### src/rtl/uart_tx_frame_gen.sv
// rtl/uart_tx_frame_gen.sv - UART transmit frame generator (start, data, optional parity, 1/2 stop)
// Optional line-break feature is enabled by defining UART_TX_BREAK_EN.
module uart_tx_frame_gen #(
   parameter int   DATA_WIDTH = 8,
   parameter logic IDLE_LEVEL = 1'b1
) (
   input  logic                  CLK,
   input  logic                  RST,
   input  logic [DATA_WIDTH-1:0] P_DATA,
   input  logic                  DATA_VALID,
   input  logic                  PAR_EN,
   input  logic                  PAR_TYP,
   input  logic                  STOP2,
`ifdef UART_TX_BREAK_EN
   input  logic                  BREAK,
`endif
   output logic                  TX_OUT,
   output logic                  BUSY,
   output logic                  DATA_ACK
);

   localparam int CW = $clog2(DATA_WIDTH);
   localparam logic [CW-1:0] CNT_LAST = CW'(DATA_WIDTH - 1);

   typedef enum logic [2:0] {
      S_IDLE, S_START, S_DATA, S_PARITY, S_STOP1, S_STOP2
   } state_t;

   state_t                state_q, state_n;
   logic                  tx_q, tx_n;
   logic                  ack_q, accept;
   logic [CW-1:0]         cnt_q, cnt_n;
   logic [DATA_WIDTH-1:0] data_q;
   logic                  par_en_q, par_typ_q, stop2_q;
   logic                  frame_end, can_accept;
`ifdef UART_TX_BREAK_EN
   logic                  break_q, break_n;
`endif

   // Break blocks acceptance both while held and for the cycle that restores the idle level.
`ifdef UART_TX_BREAK_EN
   assign can_accept = !BREAK && !break_q;
`else
   assign can_accept = 1'b1;
`endif

   always_comb begin
      state_n   = state_q;
      tx_n      = tx_q;
      cnt_n     = '0;
      accept    = 1'b0;
      frame_end = 1'b0;
`ifdef UART_TX_BREAK_EN
      break_n   = break_q;
`endif
      case (state_q)
         S_IDLE: begin
            tx_n = IDLE_LEVEL;
`ifdef UART_TX_BREAK_EN
            if (BREAK) begin
               break_n = 1'b1;
               tx_n    = 1'b0;
            end else if (break_q) begin
               break_n = 1'b0;
            end else
`endif
            if (DATA_VALID) begin
               accept  = 1'b1;
               state_n = S_START;
               tx_n    = 1'b0;
            end
         end
         S_START: begin
            state_n = S_DATA;
            tx_n    = data_q[0];
         end
         S_DATA: begin
            if (cnt_q == CNT_LAST) begin
               if (par_en_q) begin
                  state_n = S_PARITY;
                  tx_n    = (^data_q) ^ par_typ_q;
               end else begin
                  state_n = S_STOP1;
                  tx_n    = 1'b1;
               end
            end else begin
               cnt_n = cnt_q + CW'(1);
               tx_n  = data_q[cnt_n];
            end
         end
         S_PARITY: begin
            state_n = S_STOP1;
            tx_n    = 1'b1;
         end
         S_STOP1: begin
            if (stop2_q) begin
               state_n = S_STOP2;
               tx_n    = 1'b1;
            end else begin
               frame_end = 1'b1;
            end
         end
         S_STOP2: frame_end = 1'b1;
         default: state_n = S_IDLE;
      endcase

      // Back-to-back: the final stop bit is followed directly by the next start bit.
      if (frame_end) begin
         if (DATA_VALID && can_accept) begin
            accept  = 1'b1;
            state_n = S_START;
            tx_n    = 1'b0;
         end else begin
            state_n = S_IDLE;
            tx_n    = IDLE_LEVEL;
         end
      end
   end

   always_ff @(posedge CLK or negedge RST) begin
      if (!RST) begin
         state_q   <= S_IDLE;
         tx_q      <= IDLE_LEVEL;
         ack_q     <= 1'b0;
         cnt_q     <= '0;
         data_q    <= '0;
         par_en_q  <= 1'b0;
         par_typ_q <= 1'b0;
         stop2_q   <= 1'b0;
`ifdef UART_TX_BREAK_EN
         break_q   <= 1'b0;
`endif
      end else begin
         state_q <= state_n;
         tx_q    <= tx_n;
         ack_q   <= accept;
         cnt_q   <= cnt_n;
`ifdef UART_TX_BREAK_EN
         break_q <= break_n;
`endif
         if (accept) begin
            data_q    <= P_DATA;
            par_en_q  <= PAR_EN;
            par_typ_q <= PAR_TYP;
            stop2_q   <= STOP2;
         end
      end
   end

   assign TX_OUT   = tx_q;
   assign DATA_ACK = ack_q;
`ifdef UART_TX_BREAK_EN
   assign BUSY     = (state_q != S_IDLE) || break_q;
`else
   assign BUSY     = (state_q != S_IDLE);
`endif

endmodule
### config.mk
export PLATFORM = asap7
export DESIGN_NAME = uart_tx_frame_gen
export DESIGN_NICKNAME = d
export VERILOG_FILES = /design/src/rtl/uart_tx_frame_gen.sv
export SDC_FILE = /design/constraint.sdc
export NUM_CORES = 1
export LEC_CHECK = 0
export ABC_AREA = 1
export BUFFER_PORTS_ARGS = -buffer_cell BUFx2_ASAP7_75t_R
export CAP_MARGIN = 20
export CELL_PAD_IN_SITES_DETAIL_PLACEMENT = 0
export CELL_PAD_IN_SITES_GLOBAL_PLACEMENT = 1
export CORE_ASPECT_RATIO = 0.8
export CORE_MARGIN = 2.5
export CORE_UTILIZATION = 47
export CORNER = WC
export DETAILED_ROUTE_END_ITERATION = 8
export GPL_TIMING_DRIVEN = 0
export PLACE_DENSITY_LB_ADDON = 0.15
export SYNTH_ARGS = -nofsm -noshare
export SYNTH_HDL_FRONTEND = slang
export SYNTH_SLANG_ARGS = --single-unit
### constraint.sdc
# times in ps, capacitances in fF
create_clock -name CLK -period 390 [get_ports CLK]
set_input_delay 78 -clock CLK [delete_from_list [all_inputs] [get_ports CLK]]
set_output_delay 78 -clock CLK [all_outputs]
set_load 1 [all_outputs]
======== Word-level counts from Yosys, hierarchy flattened ========
Index checks and enable logic that the tools add are counted.
cells by class
  bitwise logic cells ..................... 1
  reductions and logical operators ........ 6
  $lt $le $gt $ge ......................... 1
  mux-type cells .......................... 23
  eq/ne operators ......................... 10
  $add $sub $neg .......................... 1
operators by type and width
  kind                   count
  $mux W3                7
  $pmux W3 S6            1
  $mux W1                12
  $eq A3 B3 Y1 const B   3
  $ne A3 B3 Y1 const B   3
  $reduce_xor A8 Y1      1
  $eq A3 B2 Y1 const B   2
  $reduce_bool A6 Y1     1
  $pmux W1 S5            1
  $lt A3 B4 Y1 const B   1
  $reduce_and A4 Y1      1
  $add A3 B1 Y3 const B  1
  $bmux W1 S3            1
  $eq A3 B1 Y1 const B   1
  $logic_not A3 Y1       1
  $reduce_bool A3 Y1     1
  $ne A2 B2 Y1 const B   1
  $pmux W1 S2            1
  $reduce_and A2 Y1      1
  $xor A1 B1 Y1          1
word-level totals
  register bits after elaboration ......... 19

======== Depth between registers and ports, before layout ========
Gate-level depths: netlist of the first run.
  depth after elaboration ................. 6
  gate-level depth with buffers ........... 9
  gate-level depth less buffers ........... 8

======== Least setup slack after synthesis of the first run ========
OpenSTA, ideal clock, no wires.
  kind .................................... reg2reg
  start point ............................. register state_q[2]
  end point ............................... register stop2_q
  setup slack ............................. 12.1 ps
  arrival time ............................ 344.1 ps
  library setup time ...................... 33.8 ps
  stages on the path, launching flop included .. 8
  cell sequence ........................... DFFASRHQNx1 -> INVx4 -> OA211x2 -> AO21x1 -> BUFx6f -> BUFx12f -> NOR2x1 -> AO21x2
on the way
  word-level cells in the longest chain between the ends .. 4
RTL lines
  what                    line  RTL
  start, declared         29    state_t state_q, state_n;
  start signal, assigned  134   state_q <= state_n;
  $logic_not A3 Y1        56    case (state_q)
  $mux W1                 56
  $mux W1                 109   if (DATA_VALID && can_accept) begin
  $mux W1 (*)             108   if (frame_end) begin
  end signal, assigned    129   stop2_q <= 1'b0;
  end signal, assigned    145   stop2_q <= STOP2;
  end, declared           34    logic par_en_q, par_typ_q, stop2_q;
Every way passes the cells marked *; elsewhere a longest branch is shown, timed or not.
A chain may end at the register's enable or synchronous reset.

======== Worst setup path in the final report of the first run ========
  start point ............................. register state_q[2]
  end point ............................... register state_q[0]
on the way
  word-level cells in the longest chain between the ends .. 4
RTL lines
  what                                                           line
  $eq A3 B3 Y1                                                   56
  $pmux W1 S2                                                    56
  $ne A3 B3 Y1 (no source line) or $ne A2 B2 Y1 (tied branches)  n/a
  $reduce_and A4 Y1 (no source line)                             n/a
Parallel ways exist; a longest one is shown, timed or not.

==> flow_summary.ini, run 1 <==
[run_status]
status = completed

[sta]
final-hold-violation-count = 0
hold_slack_ps = 18.0
fin_crit_sh = 0.975
relSlewSlack = 0.592
setup_viol = 0
grt_setup_unrepaired = false
min_period_ps = 380
worstMarginPinSlew_ps = 131
drv_slew = 0
fin_tns_setup_ps = 0
layout_setup_ws_ps = 9.92
fmax_ghz = 2.63
finalClockSkew_ps = 7.45

[route]
drt_pass1_iterations = 3
ant_nets = 0
drc = 0
m4_length_um = 38
routed_wl_um = 316
vias = 1214
drt-initial-drc-count = 42
wl_m3_um = 132
via_per_inst = 5.57
wire_per_inst_um = 1.45
wl_m2_um = 131

[die]
die_w_um = 12.1
io_pins = 17
start_util = 0.499
die_h_um = 10.7
std_cell_rows = 20
die-area_um2 = 130
core_um2 = 38.2

[final_layout]
antennaDiodeCount = 0
finalInstanceArea_um2 = 23.0
synthToLayoutAreaGrowth_pct = 20.6
drive_gt1_frac = 0.438
final_nets = 193

[grt]
grt_use_m2 = 0.0706
grt_pass1_vias = 1143
top_usage_layer = M2
grt_max_degree = 20
track_usage = 0.0320
m3_usage = 0.0525
grt_pass1_wl_um = 542
m4_usage = 0.0237
grt-ovfl-total = 0

[power_and_ir_drop]
pwr_density_cell_nw_per_um2 = 16000
leakagePower_nw = 228
ir_drop_mv = 3.98

[critical_path]
crit_start = state_q[2]$_DFFE_PN0P_
rr_worst_depth = 8
crit_path_end_kind = register
arrival_ps = 424
r2r-start = state_q[2]$_DFFE_PN0P_
critPathKind = reg2reg
startpoint_type = register
crit_fanout = 6
reg2reg_setup_slack_ps = 10
required_ps = 433
r2r_end = state_q[0]$_DFFE_PN0P_

[yosys]
synth_top_area_frac = 0.378
synth-seq-cells = 19
synth_most_common_cell = NOR2x1
yosysWarnings = 1
synthFlopType = DFFASRHQNx1
yosys.area.top_type = DFFASRHQNx1
synth_top_cells_by_area = DFFASRHQNx1, NOR2x1, XOR2x2, AO21x2, OA21x2
synth_commonest_cells = NOR2x1, DFFASRHQNx1, INVx1
synth.avg_cell_area_um2 = 0.140
synth-async-reset-ratio = 1.00
ys_seq_area_frac = 0.378
ys_types = 26
synthCells = 136
synth_area_um2 = 19.1

[clocking]
root_buffer = BUFx2
cts_tree = done
cts_buffer_depth = 2
cts.clk_slew.worst_paths_ps = 52
clock-sinks = 19
htree_levels = 1
cts_made_buffers = 3
clkLatencyLatePin_ps = 69

[placed_design]
dpl_cell_area_um2 = 22.2
hpwl_um = 260
dp_slack_ps = -8.01
place_congestion = 0.516
portBuffers = 16

[hold_path]
hold_class = in2async

[job]
cap_violations = 0
[per-layer routing]
layer,share of wire,vias up
M4,0.12,12
M5,0.044,0
M7,0,-
M2,0.41,646
M3,0.42,52
M6,0,0
M1,-,504
[repair_timing]
| item | CTS | global route |
|---|---|---|
| hold buffers | 0 | 0 |
| gates resized for setup | 0 | 1 |
| pin swaps | 0 | 2 |
| setup buffers | 3 | 1 |
| endpoints found under the setup margin | 8 | 8 |
| endpoints found under the hold margin | 0 | 0 |
[cell families (layout without fill, tap and decap cells)]
kind of cell,Yosys count,in the layout,synth area share
AOI/OAI and AO/OA,38,38,0.213
xor gates and xnor gates,12,12,0.101
buffers and inverters,24,48,0.102
DFF,19,19,0.378
other,1,19,0.00229
and+or+nand+nor,42,42,0.204
[worst max-delay path, cell delays in order, from the launching register on]
cell and delay [ps]:
DFFASRHQNx1 95, BUFx6f 35, INVx4 15, OA211x2 58
BUFx2 35, AO21x1 36, NAND2x1 15, OA211x2 39
BUFx2 26
[stage by stage]
step                      total power [mW]   util  std cells
after floorplan                      0.310      -        154
after global placement               0.332  0.581        210
after detailed placement             0.335  0.581        210
after CTS                            0.368  0.600        217
after global routing                 0.384  0.602        218
final                                0.367  0.602        218
[flip-flops by register name, summed over array words and instances (netlist names)]
signal	flops
par_typ_q	1
cnt_q	3
TX_OUT	1
par_en_q	1
state_q	3
DATA_ACK	1
stop2_q	1
data_q	8
[power by group]
| part | internal (mW) | switching (mW) |
|---|---|---|
| sequential | 0.0724 | 0.0169 |
| combinational | 0.138 | 0.111 |
| clock | 0.0146 | 0.0137 |
| total | 0.225 | 0.141 |
[how the worst max path moves through the flow]
stage	endpoint	slack (ps)	cells past startpoint
final	state_q[0]$_DFFE_PN0P_	10	8
after global routing	state_q[0]$_DFFE_PN0P_	0.3	6
after CTS	data_q[2]$_DFFE_PN0P_	6	7
after detailed placement	stop2_q$_DFFE_PN0P_	-8	7
after global placement	stop2_q$_DFFE_PN0P_	-6	7
after floorplan	stop2_q$_DFFE_PN0P_	12	7
[placed cells by master, fill, tap and decap left out, drive strengths merged]
cell type / count
AOI21: 4
INV: 15
OAI21: 7
NAND3: 2
AND2: 5
XNOR2: 4
AO21: 14
AND4: 1
TIEHI: 19
XOR2: 8
OR4: 2
DFFASRHQN: 19
BUF: 33
NAND2: 5
OA21: 9
OR3: 2
OA211: 4
AND3: 5
NOR2: 20
[cell type report]
class	count	area, um^2
plain buffers	9	1.25
flip-flops and latches	19	7.20
well taps	40	1.17
inverters	15	0.714
clock buffers	4	0.423
tie cells	19	0.831
repair buffers	20	1.53
fillers	215	15.2
multi-input cells	92	9.87
(Power assumes the default switching activity.)
==> inputs of run 2 (changes only) <==
--- a/config.mk
+++ b/config.mk
@@ -15,7 +15,6 @@
 export CORE_UTILIZATION = 47
 export CORNER = WC
 export DETAILED_ROUTE_END_ITERATION = 8
-export GPL_TIMING_DRIVEN = 0
 export PLACE_DENSITY_LB_ADDON = 0.15
 export SYNTH_ARGS = -nofsm -noshare
 export SYNTH_HDL_FRONTEND = slang
==> run 2 against run 1 <==
Flip-flop and latch count did not move. Largest cell class unchanged. Worst hold slack got worse by 4.8 ps. Sequential share of layout area rose by 0.77 points. First-iteration DRC count fell by 62%. Critical path depth fell by 4. Final cell count rose by 0.46%. Power fell by 4.9%. Clock-buffer cell count fell by 1. Critical endpoint is now BUSY. Highest routed layer unchanged. Combinational power fell by 7%.
==> flow_summary.ini, run 2 (synthesis results as in run 1) <==
[final_layout]
antennaDiodeCount = 0
most-common-layout-cells = BUFx2, NOR2x1, DFFASRHQNx1, TIEHIx1, INVx1
top_register = data_q
final_common_cell = BUFx2
synthToLayoutAreaGrowth_pct = 17.7
finish.utilization = 0.587
drive_gt1_frac = 0.436
final_nets = 194
largest_reg_flops = 8
reg.largest.list = data_q: 8 flops, cnt_q: 3 flops, state_q: 3 flops

[sta]
drv_slew = 0
fin_tns_setup_ps = 0
finalClockSkew_ps = 8.56
setup_viol = 0
min_period_ps = 373
final-hold-violation-count = 0
grt_setup_unrepaired = false
relSlewSlack = 0.587
worstMarginPinSlew_ps = 132
fin_crit_sh = 0.957
fmax_ghz = 2.68

[critical_path]
required_ps = 312
crit_path_end_kind = output port
arrival_ps = 295
critPathKind = reg2out
startpoint_type = register
crit_fanout = 5

[clocking]
clkLatencyLatePin_ps = 72
htree_levels = 1
clock-sinks = 19
root_buffer = BUFx2
cts.clk_slew.worst_paths_ps = 59
cts_tree = done
cts_made_buffers = 3
cts_buffer_depth = 2

[die]
die-area_um2 = 130
io_pins = 17
die_w_um = 12.1
std_cell_rows = 20
die_h_um = 10.7
start_util = 0.499
core_um2 = 38.2

[route]
m4_length_um = 38
ant_nets = 0
vias = 1274
drc = 0
wire_per_inst_um = 1.54
drt-initial-drc-count = 16
wl_m3_um = 146
via_per_inst = 5.82
routed_wl_um = 337
wl_m2_um = 138
drt_pass1_iterations = 3

[power_and_ir_drop]
pwr_density_cell_nw_per_um2 = 15600
p_total_mw = 0.349
ir_drop_mv = 3.81
leakagePower_nw = 209

[hold_path]
hold_class = in2async

[grt]
grt_pass1_wl_um = 538
track_usage = 0.0320
grt_pass1_vias = 1181
grt-ovfl-total = 0
grt_max_degree = 24

[placed_design]
portBuffers = 16
hpwl_um = 276
place_congestion = 0.535

[run_status]
status = completed

[job]
cap_violations = 0
## run 2: cell type report
| class | count | area (um^2) |
|---|---|---|
| Tap cell | 40 | 1.17 |
| Clock buffer | 3 | 0.219 |
| Fill cell | 222 | 15.8 |
| Sequential cell | 19 | 7.20 |
| Tie cell | 19 | 0.831 |
| Multi-Input combinational cell | 92 | 9.87 |
| Timing Repair Buffer | 30 | 2.36 |
| Inverter | 15 | 0.700 |
| Clock inverter | 1 | 0.0875 |
## run 2: what timing repair did
item / CTS / global route
setup buffers: 1 / 1
resized for setup: 0 / 2
endpoints found under the setup margin: 1 / 2
hold buffers: 0 / 0
## run 2: final timing paths
path	cells past startpoint	from	slack, ps	endpoint
min in group CLK	2	PAR_EN	30	par_en_q$_DFFE_PN0P_
worst min-delay path	1	RST	13	par_typ_q$_DFFE_PN0P_
worst max register to register	7	state_q[2]$_DFFE_PN0P_	19	data_q[2]$_DFFE_PN0P_
max in group asynchronous	1	RST	304	TX_OUT$_DFFE_PN1P_
worst min register to register	3	TX_OUT$_DFFE_PN1P_	105	TX_OUT$_DFFE_PN1P_
worst max-delay path	4	state_q[2]$_DFFE_PN0P_	17	BUSY
## run 2: where the power goes
part	internal [mW]	total (mW)	switching, mW
Clock	0.00730	0.0227	0.0154
Combinational	0.127	0.231	0.104
Sequential	0.0724	0.0951	0.0227
Total	0.207	0.349	0.142
## run 2: per-stage QoR
stage / cell area (um^2) / std cells / worst slack (ps) / hold WS (ps)
final: 22.4 / 219 / 16.9 / 13.2
after global routing: 22.4 / 219 / 1.57 / 13.3
after CTS: 22.3 / 218 / 12.1 / 15.7
after detailed placement: 21.9 / 213 / 28.2 / 107
after global placement: 21.9 / 213 / 33.5 / 106
after floorplan: 19.9 / 154 / 12.1 / 35.2
## run 2: metal layers
metal | global-route usage | share of wire
M2 | 0.0650 | 0.41
M3 | 0.0565 | 0.43
M4 | 0.0243 | 0.11
M5 | 0.0115 | 0.042
M6 | 0 | 0
M7 | 0 | 0
## run 2: critical path, stage by stage, from the launching register on
cell	delay, ps
DFFASRHQNx1	99
BUFx3	39
AND3x1	38
INVx1	16
BUFx2	31
==> inputs of run 3 (changes only) <==
--- a/config.mk
+++ b/config.mk
@@ -5,16 +5,16 @@
 export SDC_FILE = /design/constraint.sdc
 export NUM_CORES = 1
 export LEC_CHECK = 0
-export ABC_AREA = 1
 export BUFFER_PORTS_ARGS = -buffer_cell BUFx2_ASAP7_75t_R
 export CAP_MARGIN = 20
 export CELL_PAD_IN_SITES_DETAIL_PLACEMENT = 0
 export CELL_PAD_IN_SITES_GLOBAL_PLACEMENT = 1
 export CORE_ASPECT_RATIO = 0.8
 export CORE_MARGIN = 2.5
-export CORE_UTILIZATION = 47
+export CORE_UTILIZATION = 46
 export CORNER = WC
 export DETAILED_ROUTE_END_ITERATION = 8
+export MAX_ROUTING_LAYER = M5
 export PLACE_DENSITY_LB_ADDON = 0.15
 export SYNTH_ARGS = -nofsm -noshare
 export SYNTH_HDL_FRONTEND = slang
==> run 3 against run 2 <==
Global-route usage grew 0.31 points. Final cell count down 16%. Sequential share of layout area is 4.6 points higher. Clock skew shrank 2.3 ps. Register-to-register slack lost 7 ps. Core utilization increased by 3.1 points. Largest power group unchanged.
==> flow_summary.ini, run 3 <==
[yosys]
synth.avg_cell_area_um2 = 0.151
synth_comb_area_leader = compound AO/OA/AOI/OAI gates
synth_commonest_cells = DFFASRHQNx1, NOR2x1, INVx1
synth_compound_gate_area_share = 0.233
synth_top_cells_by_area = DFFASRHQNx1, NOR2x1, AO21x2, XNOR2x2, BUFx6f
synth_area_um2 = 16.0
synth_top_area_frac = 0.449
synth-xor-area-share = 0.0927
yosys.area.top_type = DFFASRHQNx1
ys_types = 28
synthCells = 106
synth-seq-cells = 19
yosys.area_share.simple = 0.137
ys_seq_area_frac = 0.449
post_synth_fa_ha_maj_area_fraction = 0
synthFlopType = DFFASRHQNx1
synth-async-reset-ratio = 1.00
yosysWarnings = 1
synth_most_common_cell = DFFASRHQNx1

[sta]
finalClockSkew_ps = 6.26
grt_setup_unrepaired = false
worstMarginPinSlew_ps = 126
setup_viol = 0
hold_slack_ps = 16.9
fmax_ghz = 2.64
fin_tns_setup_ps = 0
fin_crit_sh = 0.970
relSlewSlack = 0.606
min_period_ps = 378
final-hold-violation-count = 0
drv_slew = 0
layout_setup_ws_ps = 11.8

[die]
io_pins = 17
start_util = 0.505
std_cell_rows = 18
die_h_um = 10.3
core_um2 = 31.8
die_w_um = 11.6
die-area_um2 = 119

[critical_path]
slowest_stage = DFFASRHQNx1
critPathKind = reg2reg
cpMostUsedCell = XNOR2x1
path_cells = XNOR2x2, XNOR2x1, XNOR2x1, XNOR2x1, OR4x1, AO221x1
startpoint_type = register
crit_fanout = 2
crit_path_end_kind = register
max_stage_delay_ps = 103
arrival_ps = 442
required_ps = 454

[placed_design]
dpl_cell_area_um2 = 18.9
portBuffers = 16
dp_slack_ps = 18.5
hpwl_um = 211
place_congestion = 0.501

[clocking]
clkLatencyLatePin_ps = 67
cts.clk_slew.worst_paths_ps = 51
clock-sinks = 19
root_buffer = BUFx2
postCtsResizedCells = 0
cts_tree = done
cts_buffer_depth = 2
cts_made_buffers = 3
htree_levels = 1

[route]
via_per_inst = 5.56
vias = 1028
ant_nets = 0
drc = 0
drt-initial-drc-count = 19
drt_pass1_iterations = 2
wire_per_inst_um = 1.43
routed_wl_um = 264

[power_and_ir_drop]
leakagePower_nw = 173
ir_drop_mv = 3.91
pwr_density_cell_nw_per_um2 = 15400

[grt]
grt-ovfl-total = 0
track_usage = 0.0350
grt_max_degree = 24
grt_pass1_wl_um = 422
grt_pass1_vias = 900

[final_layout]
top_register = data_q
largest_reg_flops = 8
final_nets = 164
synthToLayoutAreaGrowth_pct = 22.4
most-common-layout-cells = BUFx2, DFFASRHQNx1, TIEHIx1
finalInstanceArea_um2 = 19.6
drive_gt1_frac = 0.423
antennaDiodeCount = 0
final_common_cell = BUFx2
reg.largest.list = data_q: 8 flops, cnt_q: 3 flops, state_q: 3 flops

[job]
cap_violations = 0

[run_status]
status = completed

[hold_path]
hold_class = in2async
run 3: path summary, 6_finish.rpt:
kind | from | to | slack (ps) | cells after the start
setup reg to reg | par_typ_q$_DFFE_PN0P_ | TX_OUT$_DFFE_PN1P_ | 12 | 6
hold / removal | RST | cnt_q[1]$_DFF_PN0_ | 17 | 1
hold reg to reg | cnt_q[2]$_DFF_PN0_ | cnt_q[2]$_DFF_PN0_ | 108 | 1
max in group asynchronous | RST | TX_OUT$_DFFE_PN1P_ | 304 | 1
setup / recovery | par_typ_q$_DFFE_PN0P_ | TX_OUT$_DFFE_PN1P_ | 12 | 6
min in group CLK | P_DATA[3] | data_q[3]$_DFFE_PN0P_ | 32 | 2
run 3: worst max-delay path, delay by kind of cell, from the launching register on:
kind | cells | cell delay, ps
xor+xnor | 4 | 167
flops | 1 | 103
simple gates | 1 | 58
compound gates | 1 | 46
run 3: cell type report:
class                   count  area (um^2)
fillers                   186         12.1
multi-input cells          68         7.42
flip-flops and latches     19         7.20
repair buffers             28         2.11
well taps                  36         1.05
tie cells                  19        0.831
inverters                  11        0.583
clock buffers               4        0.423
run 3: logic make-up (layout without fill, tap and decap cells):
family / Yosys count / in the layout
simple gates: 25 / 25
flops: 19 / 19
buf+inv: 18 / 43
compound gates: 34 / 34
xor+xnor: 9 / 9
other cells: 1 / 19
run 3: power breakdown:
part	leakage, nW	switching [mW]	internal (mW)
clock	7.07	0.0135	0.0146
combinational	123	0.0749	0.105
sequential	42.6	0.0202	0.0726
run 3: repair_timing:
action                     4_1_cts  5_1_grt
pin swaps                        0        1
setup endpoints to repair        1        1
setup buffers                    2        2
hold buffers                     0        0
run 3: per-stage QoR:
| stage | utilization | instances | total power [mW] |
|---|---|---|---|
| finish | 0.618 | 185 | 0.301 |
| global route | 0.618 | 185 | 0.314 |
| CTS | 0.613 | 183 | 0.301 |
| detailed placement | 0.596 | 177 | 0.271 |
| global placement | 0.596 | 177 | 0.269 |
| floorplan | - | 124 | 0.256 |
run 3: per-layer routing:
layer  vias up  global-route usage  routed length [um]  part of all wire
M1         413                   -                   -                 -
M2         564              0.0600                 103              0.39
M3          43              0.0395                 109              0.41
M4           8              0.0239                  39              0.15
M5           0              0.0114                  12             0.045
M6           0                   -                   0                 0
M7           -                   -                   0                 0
